`src/rtl/prescaler_pkg.sv`:
```
// Shared definitions for the multi-channel prescaler: mode encodings,
// the per-select limit function and the parameter legality check.
package prescaler_pkg;

  localparam logic MODE_PERIODIC = 1'b0;
  localparam logic MODE_ONESHOT  = 1'b1;

  // The fastest select must still leave a limit of at least 1 (2**1-1).
  function automatic bit params_legal(input int nb_sel, input int nb_counter,
                                      input int base_shift);
    return (nb_counter - base_shift - ((1 << nb_sel) - 1)) >= 1;
  endfunction

  // k=0 is the slowest speed; each step up halves the period.
  function automatic logic [63:0] limit_of(input int nb_counter, input int base_shift,
                                           input int k);
    return (64'd1 << (nb_counter - base_shift - k)) - 64'd1;
  endfunction

endpackage

```
`src/rtl/prescaler_ch.sv`:
```
// One prescaler channel: selectable-speed counter with periodic or
// one-shot tick generation, start/resync strobe and select-change restart.
module prescaler_ch
  import prescaler_pkg::*;
#(
  parameter int NB_SEL     = 2,
  parameter int NB_COUNTER = 32,
  parameter int BASE_SHIFT = 10
) (
  input  logic                  clock,
  input  logic                  i_reset,
  input  logic                  enable,
  input  logic [NB_SEL-1:0]     sel,
  input  logic                  mode,
  input  logic                  start,
  output logic                  tick,
  output logic                  active,
  output logic [NB_COUNTER-1:0] count
);

  logic [NB_SEL-1:0]     sel_q;
  logic                  mode_q;
  logic                  init_done;
  logic [NB_COUNTER-1:0] limit;
  logic [NB_COUNTER-1:0] count_n;
  logic                  active_n;
  logic                  tick_n;
  logic                  sel_chg;
  logic                  mode_chg;

  always_comb limit = NB_COUNTER'(limit_of(NB_COUNTER, BASE_SHIFT, int'(sel_q)));

  assign sel_chg  = (sel != sel_q);
  assign mode_chg = (mode != mode_q);

  // Priority: first edge after reset, mode switch, select change, start, count.
  always_comb begin
    count_n  = count;
    active_n = active;
    tick_n   = 1'b0;
    if (!init_done) begin
      active_n = (mode == MODE_PERIODIC);
      if (sel_chg) count_n = '0;
    end else if (mode_chg) begin
      if (mode == MODE_ONESHOT) begin
        active_n = 1'b0;
        count_n  = '0;
      end else begin
        active_n = 1'b1;
      end
      if (sel_chg) count_n = '0;
    end else if (sel_chg) begin
      count_n = '0;
      if (enable && start) active_n = 1'b1;
    end else if (enable && start) begin
      count_n  = '0;
      active_n = 1'b1;
    end else if (enable && active) begin
      if (count >= limit) begin
        count_n = '0;
        tick_n  = 1'b1;
        if (mode_q == MODE_ONESHOT) active_n = 1'b0;
      end else begin
        count_n = count + NB_COUNTER'(1);
      end
    end
  end

  always_ff @(posedge clock or posedge i_reset) begin
    if (i_reset) begin
      count     <= '0;
      tick      <= 1'b0;
      active    <= 1'b0;
      sel_q     <= '0;
      mode_q    <= MODE_PERIODIC;
      init_done <= 1'b0;
    end else begin
      count     <= count_n;
      tick      <= tick_n;
      active    <= active_n;
      sel_q     <= sel;
      mode_q    <= mode;
      init_done <= 1'b1;
    end
  end

endmodule

```
`src/rtl/prescaler_nch.sv`:
```
// NB_CH independent prescaler channels; this level only slices the
// packed per-channel buses onto prescaler_ch instances.
module prescaler_nch
  import prescaler_pkg::*;
#(
  parameter int NB_CH      = 4,
  parameter int NB_SEL     = 2,
  parameter int NB_COUNTER = 32,
  parameter int BASE_SHIFT = 10
) (
  input  logic                        clock,
  input  logic                        i_reset,
  input  logic [NB_CH-1:0]            i_enable,
  input  logic [NB_CH*NB_SEL-1:0]     i_sel,
  input  logic [NB_CH-1:0]            i_mode,
  input  logic [NB_CH-1:0]            i_start,
  output logic [NB_CH-1:0]            o_tick,
  output logic [NB_CH-1:0]            o_active,
  output logic [NB_CH*NB_COUNTER-1:0] o_count
);

  if (!params_legal(NB_SEL, NB_COUNTER, BASE_SHIFT)) begin : g_bad_params
    $error("prescaler_nch: NB_COUNTER-BASE_SHIFT-(2**NB_SEL-1) must be >= 1");
  end

  for (genvar c = 0; c < NB_CH; c++) begin : g_ch
    prescaler_ch #(
      .NB_SEL     (NB_SEL),
      .NB_COUNTER (NB_COUNTER),
      .BASE_SHIFT (BASE_SHIFT)
    ) u_ch (
      .clock   (clock),
      .i_reset (i_reset),
      .enable  (i_enable[c]),
      .sel     (i_sel[c*NB_SEL +: NB_SEL]),
      .mode    (i_mode[c]),
      .start   (i_start[c]),
      .tick    (o_tick[c]),
      .active  (o_active[c]),
      .count   (o_count[c*NB_COUNTER +: NB_COUNTER])
    );
  end

endmodule

```
`config.mk`:
```
export PLATFORM = ihp-sg13g2
export DESIGN_NAME = prescaler_nch
export DESIGN_NICKNAME = d
export VERILOG_FILES = /design/src/rtl/prescaler_pkg.sv /design/src/rtl/prescaler_ch.sv /design/src/rtl/prescaler_nch.sv
export SDC_FILE = /design/constraint.sdc
export NUM_CORES = 1
export LEC_CHECK = 0
export BUFFER_PORTS_ARGS = -buffer_cell sg13g2_buf_2
export CORE_AREA = 25 25 188 191
export DETAILED_ROUTE_END_ITERATION = 8
export DIE_AREA = 0 0 213 216
export PLACE_DENSITY = 0.78
export SLEW_MARGIN = 0
export SYNTH_ARGS = -nofsm -noshare
export SYNTH_HDL_FRONTEND = slang
export SYNTH_SLANG_ARGS = --single-unit
```
`constraint.sdc`:
```
create_clock -name clock -period 3.05 [get_ports clock]
set_input_delay 0 -clock clock [delete_from_list [all_inputs] [get_ports clock]]
set_output_delay 0 -clock clock [all_outputs]
set_load 0.01 [all_outputs]
```
==> Yosys cells after proc, flatten, opt, wreduce, memory -nomap -nowiden <==
Index checks and enable logic that the tools add are counted.
{ "word_totals": {"regBits": 149, "input_bits": 22, "out_inout_bits": 136, "word_cells": 193} }
{ "op_classes": {"add_sub_neg": 12, "n_lt_le_gt_ge": 4, "n_eq_ne": 28, "shift": 4, "mux": 96, "bitwise_logic": 4, "reduce_logical": 24} }
{ "op_table": {"columns": ["operator", "count"], "rows": [
  ["32-bit two-way mux", 36],
  ["32-bit by 1-bit adder with 32-bit output, second input constant", 4],
  ["32-bit greater-or-equal comparator", 4],
  ["1-bit by 32-bit left shift with 32-bit output, first input constant", 4],
  ["32-bit by 1-bit subtractor with 32-bit output, second input constant", 4],
  ["1-bit two-way mux", 60],
  ["4-bit inequality test, second input constant", 15],
  ["5-bit by 2-bit subtractor with 6-bit output, first input constant", 4],
  ["4-bit AND reduction", 4],
  ["4-bit nonzero test", 4],
  ["3-bit by 2-bit inequality test with 1-bit output, second input constant", 4],
  ["3-bit AND reduction", 4],
  ["1-bit logical AND", 8],
  ["2-bit inequality test", 4],
  ["2-bit nonzero test", 4],
  ["1-bit inequality test", 4],
  ["4-bit by 3-bit inequality test with 1-bit output, second input constant", 1],
  ["1-bit inverter", 4]
]} }

==> Longest topological paths before layout <==
Gate-level depths: netlist of the first run.
{ "logic_depth": {"word_depth": 10, "mapped_depth": 8, "depth_no_buf": 5} }

==> By module <==
Synthesis of the first run repeated with hierarchy kept, for this count alone.
{ "hier_totals": {"cells_unflattened": 745, "hier_area_um2": 11813.4} }
{ "by_module_without_submodules": {"columns": ["mod", "instances", "cells_per_inst", "area_per_inst_um2", "seq_area_each_um2"], "rows": [
  ["prescaler_ch (g_ch[0].u_ch ...)", 3, 177, 2874.0, 1371.7],
  ["prescaler_ch (g_ch[3].u_ch)", 1, 214, 3191.5, 1371.7]
]} }

==> Least setup slack after synthesis of the first run <==
Ideal clock, no wire load.
{ "synth_path": {"path_type": "reg-to-reg", "from": "register g_ch[2].u_ch.count[2]", "to": "register g_ch[2].u_ch.count[21]", "setup_time_ps": 124, "t_arrival_ps": 1124, "required_time_ps": 2926, "path_slack_ps": 1802, "path_stages_with_launch": 7, "path_buffers": 1, "synth_period_minus_slack_ps": 1248, "path_cell_list": "dfrbpq_1 > nand4_1 > nor4_2 > buf_4 > nand4_1 > or3_1 > a21oi_1"} }
{ "synth_via": {"elab_chain_cells": 7, "word_cells_on_any_way": 8, "classes_between": "add/sub: 1; order compare: 1; mux: 6"} }
{ "synth_rtl": {"columns": ["element", "line_no", "rtl"], "rows": [
  ["start: declaration", "prescaler_ch.sv:18", "output logic [NB_COUNTER-1:0] count"],
  ["start signal: assignment", "prescaler_ch.sv:78", "count <= count_n;"],
  ["32-bit by 1-bit adder with 32-bit output / 32-bit greater-or-equal comparator (equally long branches)", "prescaler_ch.sv:64, prescaler_ch.sv:59", null],
  ["32-bit two-way mux *", "prescaler_ch.sv:59", "if (count >= limit) begin"],
  ["32-bit two-way mux *", "prescaler_ch.sv:58", "end else if (enable && active) begin"],
  ["32-bit two-way mux *", "prescaler_ch.sv:55", "end else if (enable && start) begin"],
  ["32-bit two-way mux *", "prescaler_ch.sv:52", "end else if (sel_chg) begin"],
  ["32-bit two-way mux *", "prescaler_ch.sv:44", "end else if (mode_chg) begin"],
  ["32-bit two-way mux *", "prescaler_ch.sv:41", "if (!init_done) begin"]
]} }
Mark *: on every way between the ends. The rest lies on a longest branch, timed or not. The select of a mux whose other input is x is not followed.
A chain may end at the register's enable or synchronous reset.

==> Final worst setup path of the first run <==
{ "layout_path": {"from": "register g_ch[3].u_ch.count[1]", "to": "register g_ch[3].u_ch.tick"} }
{ "layout_via": {"elab_chain_cells": 7} }
{ "layout_rtl": {"columns": ["element", "line_no", "rtl"], "rows": [
  ["start: declaration", "prescaler_ch.sv:18", null],
  ["start signal: assignment", "prescaler_ch.sv:78", null],
  ["32-bit greater-or-equal comparator", "prescaler_ch.sv:59", null],
  ["1-bit two-way mux", "prescaler_ch.sv:59", null],
  ["1-bit two-way mux", "prescaler_ch.sv:58", null],
  ["1-bit two-way mux", "prescaler_ch.sv:55", null],
  ["1-bit two-way mux", "prescaler_ch.sv:52", null],
  ["1-bit two-way mux", "prescaler_ch.sv:44", null],
  ["1-bit two-way mux", "prescaler_ch.sv:41", null],
  ["via g_ch[3].u_ch.tick_n", "prescaler_ch.sv:27", "logic tick_n;"],
  ["end signal: assignment", "prescaler_ch.sv:79", "tick <= tick_n;"],
  ["end: declaration", "prescaler_ch.sv:16", "output logic tick,"]
]} }
The timed path passes the listed nets, and every way through them passes these cells.

==> results of run 1 <==
## sequential cells by signal, summed over array words and instances, names as in the netlist
name                 count
g_ch.u_ch.init_done      1
g_ch.u_ch.sel_q          8
g_ch.u_ch.tick           4
g_ch.u_ch.active         4
g_ch.u_ch.mode_q         4
g_ch.u_ch.count         88
## where the power goes
part           total [W]  internal [W]  switching, W
clock            0.00120      0.000789      0.000410
sequential       0.00195       0.00194     0.0000103
combinational   0.000197     0.0000588      0.000138
total            0.00335       0.00279      0.000558
## worst max-delay path, cell delays in order (launching register included)
cell           delay [ps]
dfrbpq_1              250
nand4_1               230
nor4_2                260
nand3_1               220
and2_1                130
nor3_1                110
dlygate4sd3_1         400
## through the flow
stage                     cells  utilization (%)
after detailed placement    882             47.7
after global placement      882             47.7
after CTS                   919             51.7
final                       919             51.7
after global routing        919             51.7
after floorplan             803                -
## final cells by class
type | count | area, sq um
fill | 1500 | 12700
sequential | 109 | 5340
multi-input combinational | 525 | 5280
timing repair buffer | 196 | 1790
clock buffer | 17 | 749
tie | 41 | 298
inverter | 28 | 152
clock inverter | 3 | 16.3
## logic make-up after synthesis
family,after synthesis,share of synthesized area (%)
buf+inv,128,9.02
compound gates,221,18.0
flops,109,45.7
xor+xnor,8,0.994
simple gates,296,26.1
other cells,2,0.124
## how the worst min path moves through the flow
stage / to / slack (ps) / cells past startpoint
floorplan: g_ch[0].u_ch.mode_q / 30 / 0
global placement: g_ch[0].u_ch.sel_q[1] / 110 / 1
detailed placement: g_ch[0].u_ch.sel_q[0] / 110 / 1
CTS: g_ch[1].u_ch.tick / 5 / 5
global route: g_ch[1].u_ch.tick / 20 / 5
finish: g_ch[1].u_ch.tick / 30 / 5
## synthesized netlist by cell type (10+ instances only)
| library cell | n |
|---|---|
| a21oi_1 | 69 |
| a22oi_1 | 44 |
| buf_2 | 14 |
| and4_1 | 10 |
| and2_1 | 16 |
| nand4_1 | 37 |
| and3_1 | 10 |
| nor2_1 | 14 |
| nand3b_1 | 16 |
| or3_1 | 59 |
| o21ai_1 | 102 |
| nand3_1 | 40 |
| nand2b_1 | 11 |
| buf_1 | 74 |
| inv_1 | 28 |
| dfrbpq_1 | 109 |
| nand2_1 | 52 |
## what timing repair did
action / 4_1_cts / 5_1_grt
endpoints found under the hold margin: 21 / 0
gates resized for setup: 0 / 0
hold buffers: 17 / 0
## routing by layer
layer	vias up	share of wire, %	global-route usage (%)
Metal1	3068	-	-
Metal2	2732	54	18.5
Metal3	138	43	11.1
Metal4	2	3.0	0
Metal5	-	0.14	0
==> run metrics, run 1 <==
clk sinks=between 100 and 150; HP Class=input pin to flip-flop; initial antenna violation count=0; Remaining DRCs=0; routed wl Metal4=approximately 750 microns; Die ar.=~46,000 sq um; Max Clk Rate=0.585 GHz; Rel. slew slack=86.6%; Synth top area share=about 46%; Setup crit end kind=flip-flop; DR iter-0 viols=324; WP data arrival=1900 ps; Crit. Startpoint=g_ch[3].u_ch.count[1]; global route overflow=0; P_leak=872 nW; Cell Area, Placed=roughly 13,000 sq um; Min Hold Slack=25.8 ps; commonest non-fill, non-tap cell in the layout=buf_2; Metal3 WL post-DR=10,900 microns; DR pass1 iterations=4; Area contributors post-synth=dfrbpq_1 (46%), o21ai_1 (7.9%), or3_1 (6.4%); ratio of total power to cell area=between 200 and 250 nW/um^2; HP Start=i_enable[1]; syn avg cell area=15.3 sq um; largest net degree at the start of global routing=17; htree depth=4; fin crit share=56.0%; pre-CTS WS=approximately 1400 ps; Top FF cell, synth=dfrbpq_1; share of layout cells above drive strength 1=~15%; Via-to-Cell Ratio=6.46; Reg-to-Reg End=g_ch[3].u_ch.tick; distinct cell type count after synthesis=32; status=finished with violations; commonest cells after routing, fill and taps aside=buf_2 (117), dfrbpq_1 (109), o21ai_1 (102); Mapped Cells=around 760; Final Max Slew Viols=0; mean routed wirelength per cell=27.4 microns; endpoints failing hold=0; Die W=213 microns; postcts setup bufs=0; cell taking the most area after synthesis=dfrbpq_1; IO Pins=158; R2R Setup Slk=1340 ps; Tap Count=0; Port-buffer cells=117; Worst Tran Pin Value=around 340 ps; setup ws final=1340 ps; area delta synth->final=16.6%; Core Box Area=26,400 sq um; initial cell density of the core=44.3%; MaxCap Viol Count=0; CTS tree=done; RD Place Congestion=0.525; Worst R2R Path Depth=6; Synth Warn #=1; Crit Path Class=flip-flop to flip-flop; Design Area, Final=between 10,000 and 15,000 sq um; setup TNS=0 ps; worst vdd ir=2.82 mV; failing checks=fanout limit; min cycle time layout=1710 ps; antenna cells=0; worst skew pair latency=300 ps; type of origin of the critical path=flip-flop; max-fanout violation count=1; Post-Synthesis Cell Area=11,700 sq um; fin nets=940; num rows=43; Detail Placement HPWL=19,500 microns; Inserted Clock Buffers=17; clk slew on worst S/H paths=around 30 ps; Seq/Total Area, Yosys=a little under half; Worst Setup EP=g_ch[3].u_ch.tick; Total Power=around 0.0033 W; Metal2 wire length=~14,000 microns; chip height=between 200 and 250 microns; vias in the first global route=5,809; Setup violations, final=0; global-route wire length before repair=slightly below 40,000 microns; GRT Total Usage=7.24%; ANT nets after route=0; Yosys reg bits=between 100 and 150; Total Routed Length=between 20,000 and 30,000 microns; r2r startpoint=g_ch[3].u_ch.count[1]; maximum root-to-sink buffer count=2; Max Clock Skew=4.40 ps; required time of the critical path=between 3000 and 4000 ps; Max FO, Critical Path=7; RSZ-0062 raised after global routing=no; root buf cell=buf_8; via count=5,940
Note: power is estimated with default switching activity, not from simulation.
==> run 2: changes to the inputs <==
clock period = 1.7 ns   (was 3.05 ns; I/O delays follow)
==> run metrics, run 2 (synthesis results as in run 1) <==
status=finished with violations (unchanged); failing checks=fanout limit (unchanged); type of origin of the critical path=flip-flop (unchanged); via count=6,030 (was 5,940); setup TNS=0 ps (unchanged); clk slew on worst S/H paths=30 ps (about the same); RD Place Congestion=0.528 (was 0.525); clk sinks=109 (unchanged); area delta synth->final=18.1% (was 16.6%); DR iter-0 viols=368 (was 324); Total Routed Length=25,300 microns (was 25,200 microns); Design Area, Final=13,800 sq um (was 13,600 sq um); Worst R2R Path Depth=8 (was 6); GRT Total Usage=7.31% (was 7.24%); ANT nets after route=0 (unchanged); Worst Tran Pin Value=342 ps (was 336 ps); CTS tree=done (unchanged); Tap Count=0 (unchanged); Cell Area, Placed=12,700 sq um (was 12,600 sq um); min cycle time layout=1540 ps (was 1710 ps); global route overflow=0 (unchanged); required time of the critical path=1870 ps (was 3240 ps); commonest cells after routing, fill and taps aside=buf_2 (128), dfrbpq_1 (109), o21ai_1 (102) (was buf_2 (117), dfrbpq_1 (109), o21ai_1 (102)); RSZ-0062 raised after global routing=no (unchanged); post_cts resized=0 (unchanged); global-route wire length before repair=39,800 microns (was 39,000 microns); P_leak=869 nW (was 872 nW); endpoints failing hold=0 (unchanged); Port-buffer cells=117 (unchanged); Max Clock Skew=3.23 ps (was 4.40 ps); worst vdd ir=13.1 mV (was 2.82 mV); fin nets=960 (was 940); dpl cells=898 (was 882); Hold Path Stages=5 (unchanged); vias in the first global route=5,996 (was 5,809); Die ar.=46,000 sq um (unchanged); ratio of total power to cell area=435 nW/um^2 (was 246 nW/um^2); Die W=213 microns (unchanged); Largest register FFs=88 (unchanged); maximum root-to-sink buffer count=2 (unchanged); Max Clk Rate=0.650 GHz (was 0.585 GHz); WP data arrival=1710 ps (was 1900 ps); Max FO, Critical Path=7 (unchanged); Core Util, Final=52.3% (was 51.7%); DR pass1 iterations=5 (was 4); biggest regs=g_ch.u_ch.count x88, g_ch.u_ch.sel_q x8 (unchanged); num rows=43 (unchanged); largest net degree at the start of global routing=17 (unchanged); Inserted Clock Buffers=17 (unchanged); root buf cell=buf_8 (unchanged); Crit Path Class=flip-flop to flip-flop (unchanged); initial antenna violation count=0 (unchanged); Remaining DRCs=0 (unchanged); fin crit share=90.5% (was 56.0%); Setup crit end kind=flip-flop (unchanged); htree depth=4 (unchanged); mean routed wirelength per cell=27.0 microns (was 27.4 microns); initial cell density of the core=44.3% (unchanged); Core Box Area=26,400 sq um (unchanged); share of layout cells above drive strength 1=16.3% (was 15.2%); IO Pins=158 (unchanged); Biggest register=g_ch.u_ch.count (unchanged); Setup violations, final=0 (unchanged); HP Class=input pin to flip-flop (unchanged); MaxCap Viol Count=0 (unchanged); Final Max Slew Viols=0 (unchanged); commonest non-fill, non-tap cell in the layout=buf_2 (unchanged); chip height=216 microns (unchanged); Rel. slew slack=86.4% (was 86.6%); Via-to-Cell Ratio=6.42 (was 6.46); antenna cells=0 (unchanged); fin cells=939 (was 919); max-fanout violation count=1 (unchanged); worst skew pair latency=300 ps (about the same); Detail Placement HPWL=20,000 microns (was 19,500 microns)
run 2: final timing paths:
path / startpoint / to / slack (ps)
max: g_ch[3].u_ch.count[1] / g_ch[3].u_ch.count[6] / 160
min: i_enable[1] / g_ch[1].u_ch.tick / 30
min in group asynchronous: i_reset / g_ch[2].u_ch.count[5] / 350
max reg2reg: g_ch[3].u_ch.count[1] / g_ch[3].u_ch.count[6] / 160
min reg2reg: g_ch[0].u_ch.count[6] / g_ch[0].u_ch.count[6] / 310
max in group asynchronous: i_reset / g_ch[3].u_ch.count[6] / 780
run 2: critical path: stages, from the launching register on:
cell and delay [ps]:
dfrbpq_1 240, nand4_1 230, nor4_2 230, nand3_1 130
buf_2 120, nand3_1 50, buf_1 160, buf_1 160
a22oi_1 90
run 2: timing repair:
item	4_1_cts	5_1_grt
setup buffers	0	4
hold buffers	17	0
endpoints found under the hold margin	25	0
endpoints found under the setup margin	0	10
run 2: per-stage QoR:
stage	power (W)	worst slack [ps]	hold slack, ps
final	0.00601	162	28.2
after global routing	0.00618	4.11	7.03
after CTS	0.00604	105	9.74
after detailed placement	0.00387	119	102
after global placement	0.00386	224	101
after floorplan	0.00379	452	32.2
run 2: where the power goes:
| group | total (W) | switching (W) | internal, W |
|---|---|---|---|
| clock network | 0.00214 | 0.000721 | 0.00141 |
| logic | 0.000367 | 0.000250 | 0.000116 |
| registers | 0.00350 | 0.0000190 | 0.00348 |
| total | 0.00601 | 0.000991 | 0.00501 |
run 2: routing by layer:
| metal | GRT usage, % | wire length [microns] | up-vias | share of wire [%] |
|---|---|---|---|---|
| Metal1 | - | - | 3114 | - |
| Metal2 | 18.8 | 13700 | 2758 | 54 |
| Metal3 | 11.1 | 10800 | 154 | 42 |
| Metal4 | 0.0934 | 852 | 4 | 3.4 |
| Metal5 | 0.0227 | 21 | - | 0.083 |
run 2: final cells by class:
class / count / area [sq um]
clock buffer: 17 / 749
clock inverter: 3 / 16.3
fill: 1452 / 12600
inverter: 28 / 154
multi-input combinational: 525 / 5280
sequential: 109 / 5340
tie: 41 / 298
timing repair buffer: 216 / 1960
==> run 3: changes to the inputs <==
HOLD_SLACK_MARGIN = 0.12   (was default)
==> run metrics, run 3 (synthesis results as in run 1) <==
area delta synth->final=19.2% (was 18.1%); Metal2 wire length=13,800 microns (was 13,700 microns); endpoints failing hold=0 (unchanged); Core Util, Final=52.8% (was 52.3%); biggest regs=g_ch.u_ch.count x88, g_ch.u_ch.sel_q x8 (unchanged); num rows=43 (unchanged); initial cell density of the core=44.3% (unchanged); fin crit share=94.0% (was 90.5%); pre-CTS WS=119 ps (unchanged); global-route wire length before repair=40,000 microns (was 39,800 microns); chip height=216 microns (unchanged); Port-buffer cells=117 (unchanged); Metal3 WL post-DR=10,800 microns (about the same); clk sinks=109 (unchanged); mean routed wirelength per cell=26.8 microns (was 27.0 microns); HP Class=input pin to flip-flop (unchanged); Biggest register=g_ch.u_ch.count (unchanged); maximum root-to-sink buffer count=2 (unchanged); largest net degree at the start of global routing=17 (unchanged); fin nets=969 (was 960); Max FO, Critical Path=6 (was 7); dpl cells=898 (unchanged); ANT nets after route=0 (unchanged); routed wl Metal4=852 microns (unchanged); worst skew pair latency=300 ps (about the same); HP Start=i_sel[0] (was i_enable[1]); Max Clock Skew=3.17 ps (was 3.23 ps); IO Pins=158 (unchanged); vias in the first global route=6,030 (was 5,996); via count=6,088 (was 6,030); setup ws final=103 ps (was 162 ps); Final Max Slew Viols=0 (unchanged); GRT Total Usage=7.35% (was 7.31%); Setup violations, final=0 (unchanged); Remaining DRCs=0 (unchanged); Die ar.=46,000 sq um (unchanged); Crit Path Class=flip-flop to flip-flop (unchanged); RSZ-0062 raised after global routing=yes (was no); htree depth=4 (unchanged); failing checks=fanout limit (unchanged); max-fanout violation count=1 (unchanged); Setup crit end kind=flip-flop (unchanged); Max Clk Rate=0.626 GHz (was 0.650 GHz); min cycle time layout=1600 ps (was 1540 ps); commonest cells after routing, fill and taps aside=buf_2 (129), dfrbpq_1 (108), o21ai_1 (102) (was buf_2 (128), dfrbpq_1 (109), o21ai_1 (102)); fin cells=948 (was 939); ratio of total power to cell area=432 nW/um^2 (was 435 nW/um^2); Inserted Clock Buffers=17 (unchanged); Largest register FFs=88 (unchanged); Rel. slew slack=86.0% (was 86.4%); Filler Cell Count=1,445 (was 1,452); global route overflow=0 (unchanged); commonest non-fill, non-tap cell in the layout=buf_2 (unchanged); CTS tree=done (unchanged); r2r startpoint=g_ch[2].u_ch.count[3] (was g_ch[3].u_ch.count[1]); Detail Placement HPWL=20,000 microns (unchanged); required time of the critical path=1880 ps (was 1870 ps); initial antenna violation count=0 (unchanged); Core Box Area=26,400 sq um (unchanged); MaxCap Viol Count=0 (unchanged); share of layout cells above drive strength 1=16.4% (was 16.3%); Die W=213 microns (unchanged); antenna cells=0 (unchanged); DR pass1 iterations=4 (was 5); Tap Count=0 (unchanged); Crit. Startpoint=g_ch[2].u_ch.count[3] (was g_ch[3].u_ch.count[1]); Via-to-Cell Ratio=6.42 (about the same); DR iter-0 viols=363 (was 368); WP data arrival=1780 ps (was 1710 ps); Total Power=0.00602 W (was 0.00601 W); Total Routed Length=25,400 microns (was 25,300 microns); type of origin of the critical path=flip-flop (unchanged); Worst Tran Pin Value=351 ps (was 342 ps); root buf cell=buf_8 (unchanged); P_leak=863 nW (was 869 nW); status=finished with violations (unchanged); RD Place Congestion=0.528 (unchanged); clk slew on worst S/H paths=30 ps (about the same); worst vdd ir=13.1 mV (about the same)
run 3: worst max-delay path, stage by stage, from the launching register on:
cell,delay [ps]
dfrbpq_1,230
nand4_1,240
nor4_2,240
nand4_1,160
o21ai_1,150
a21oi_1,90
dlygate4sd3_1,380
run 3: per-stage QoR:
stage	area, sq um	setup TNS [ps]	hold slack (ps)
2_1_floorplan	12000	0	32.2
3_3_place_gp	12700	0	101
3_5_place_dp	12700	0	102
4_1_cts	13900	0	146
5_1_grt	13900	-20.4	147
6_report	13900	0	174
run 3: final cells by class:
type	instances	area [sq um]	area share, %
timing repair buffer	225	2090	15.0
inverter	28	154	1.11
tie	41	298	2.14
clock buffer	17	749	5.38
clock inverter	3	16.3	0.117
sequential	109	5340	38.4
multi-input combinational	525	5280	37.9
run 3: what timing repair did:
item,in CTS,in global routing
hold buffers,24,0
hold endpoints to repair,28,0
setup buffers,0,6
gates resized for setup,0,1
endpoints found under the setup margin,0,12
run 3: path summary, 6_finish.rpt:
kind	to	slack, ps	cells after the start
max in group asynchronous	g_ch[3].u_ch.count[6]	780	6
worst min register to register	g_ch[0].u_ch.count[6]	310	2
min in group asynchronous	g_ch[2].u_ch.count[5]	350	3
worst min-delay path	g_ch[0].u_ch.sel_q[0]	170	2
worst max-delay path	g_ch[2].u_ch.active	100	6
worst max register to register	g_ch[2].u_ch.active	100	6
run 3: metal layers:
metal / part of all wire (%) / vias to the layer above / track usage (%)
Metal3: 42 / 169 / 11.1
Metal2: 54 / 2780 / 19.0
Metal4: 3.3 / 6 / 0.0934
Metal1: - / 3133 / -
Metal5: 0.090 / - / 0.0227
run 3: report_power, final:
part | switching [W] | internal (W)
Combinational | 0.000252 | 0.000125
Sequential | 0.0000190 | 0.00348
Clock | 0.000721 | 0.00141
Total | 0.000992 | 0.00502
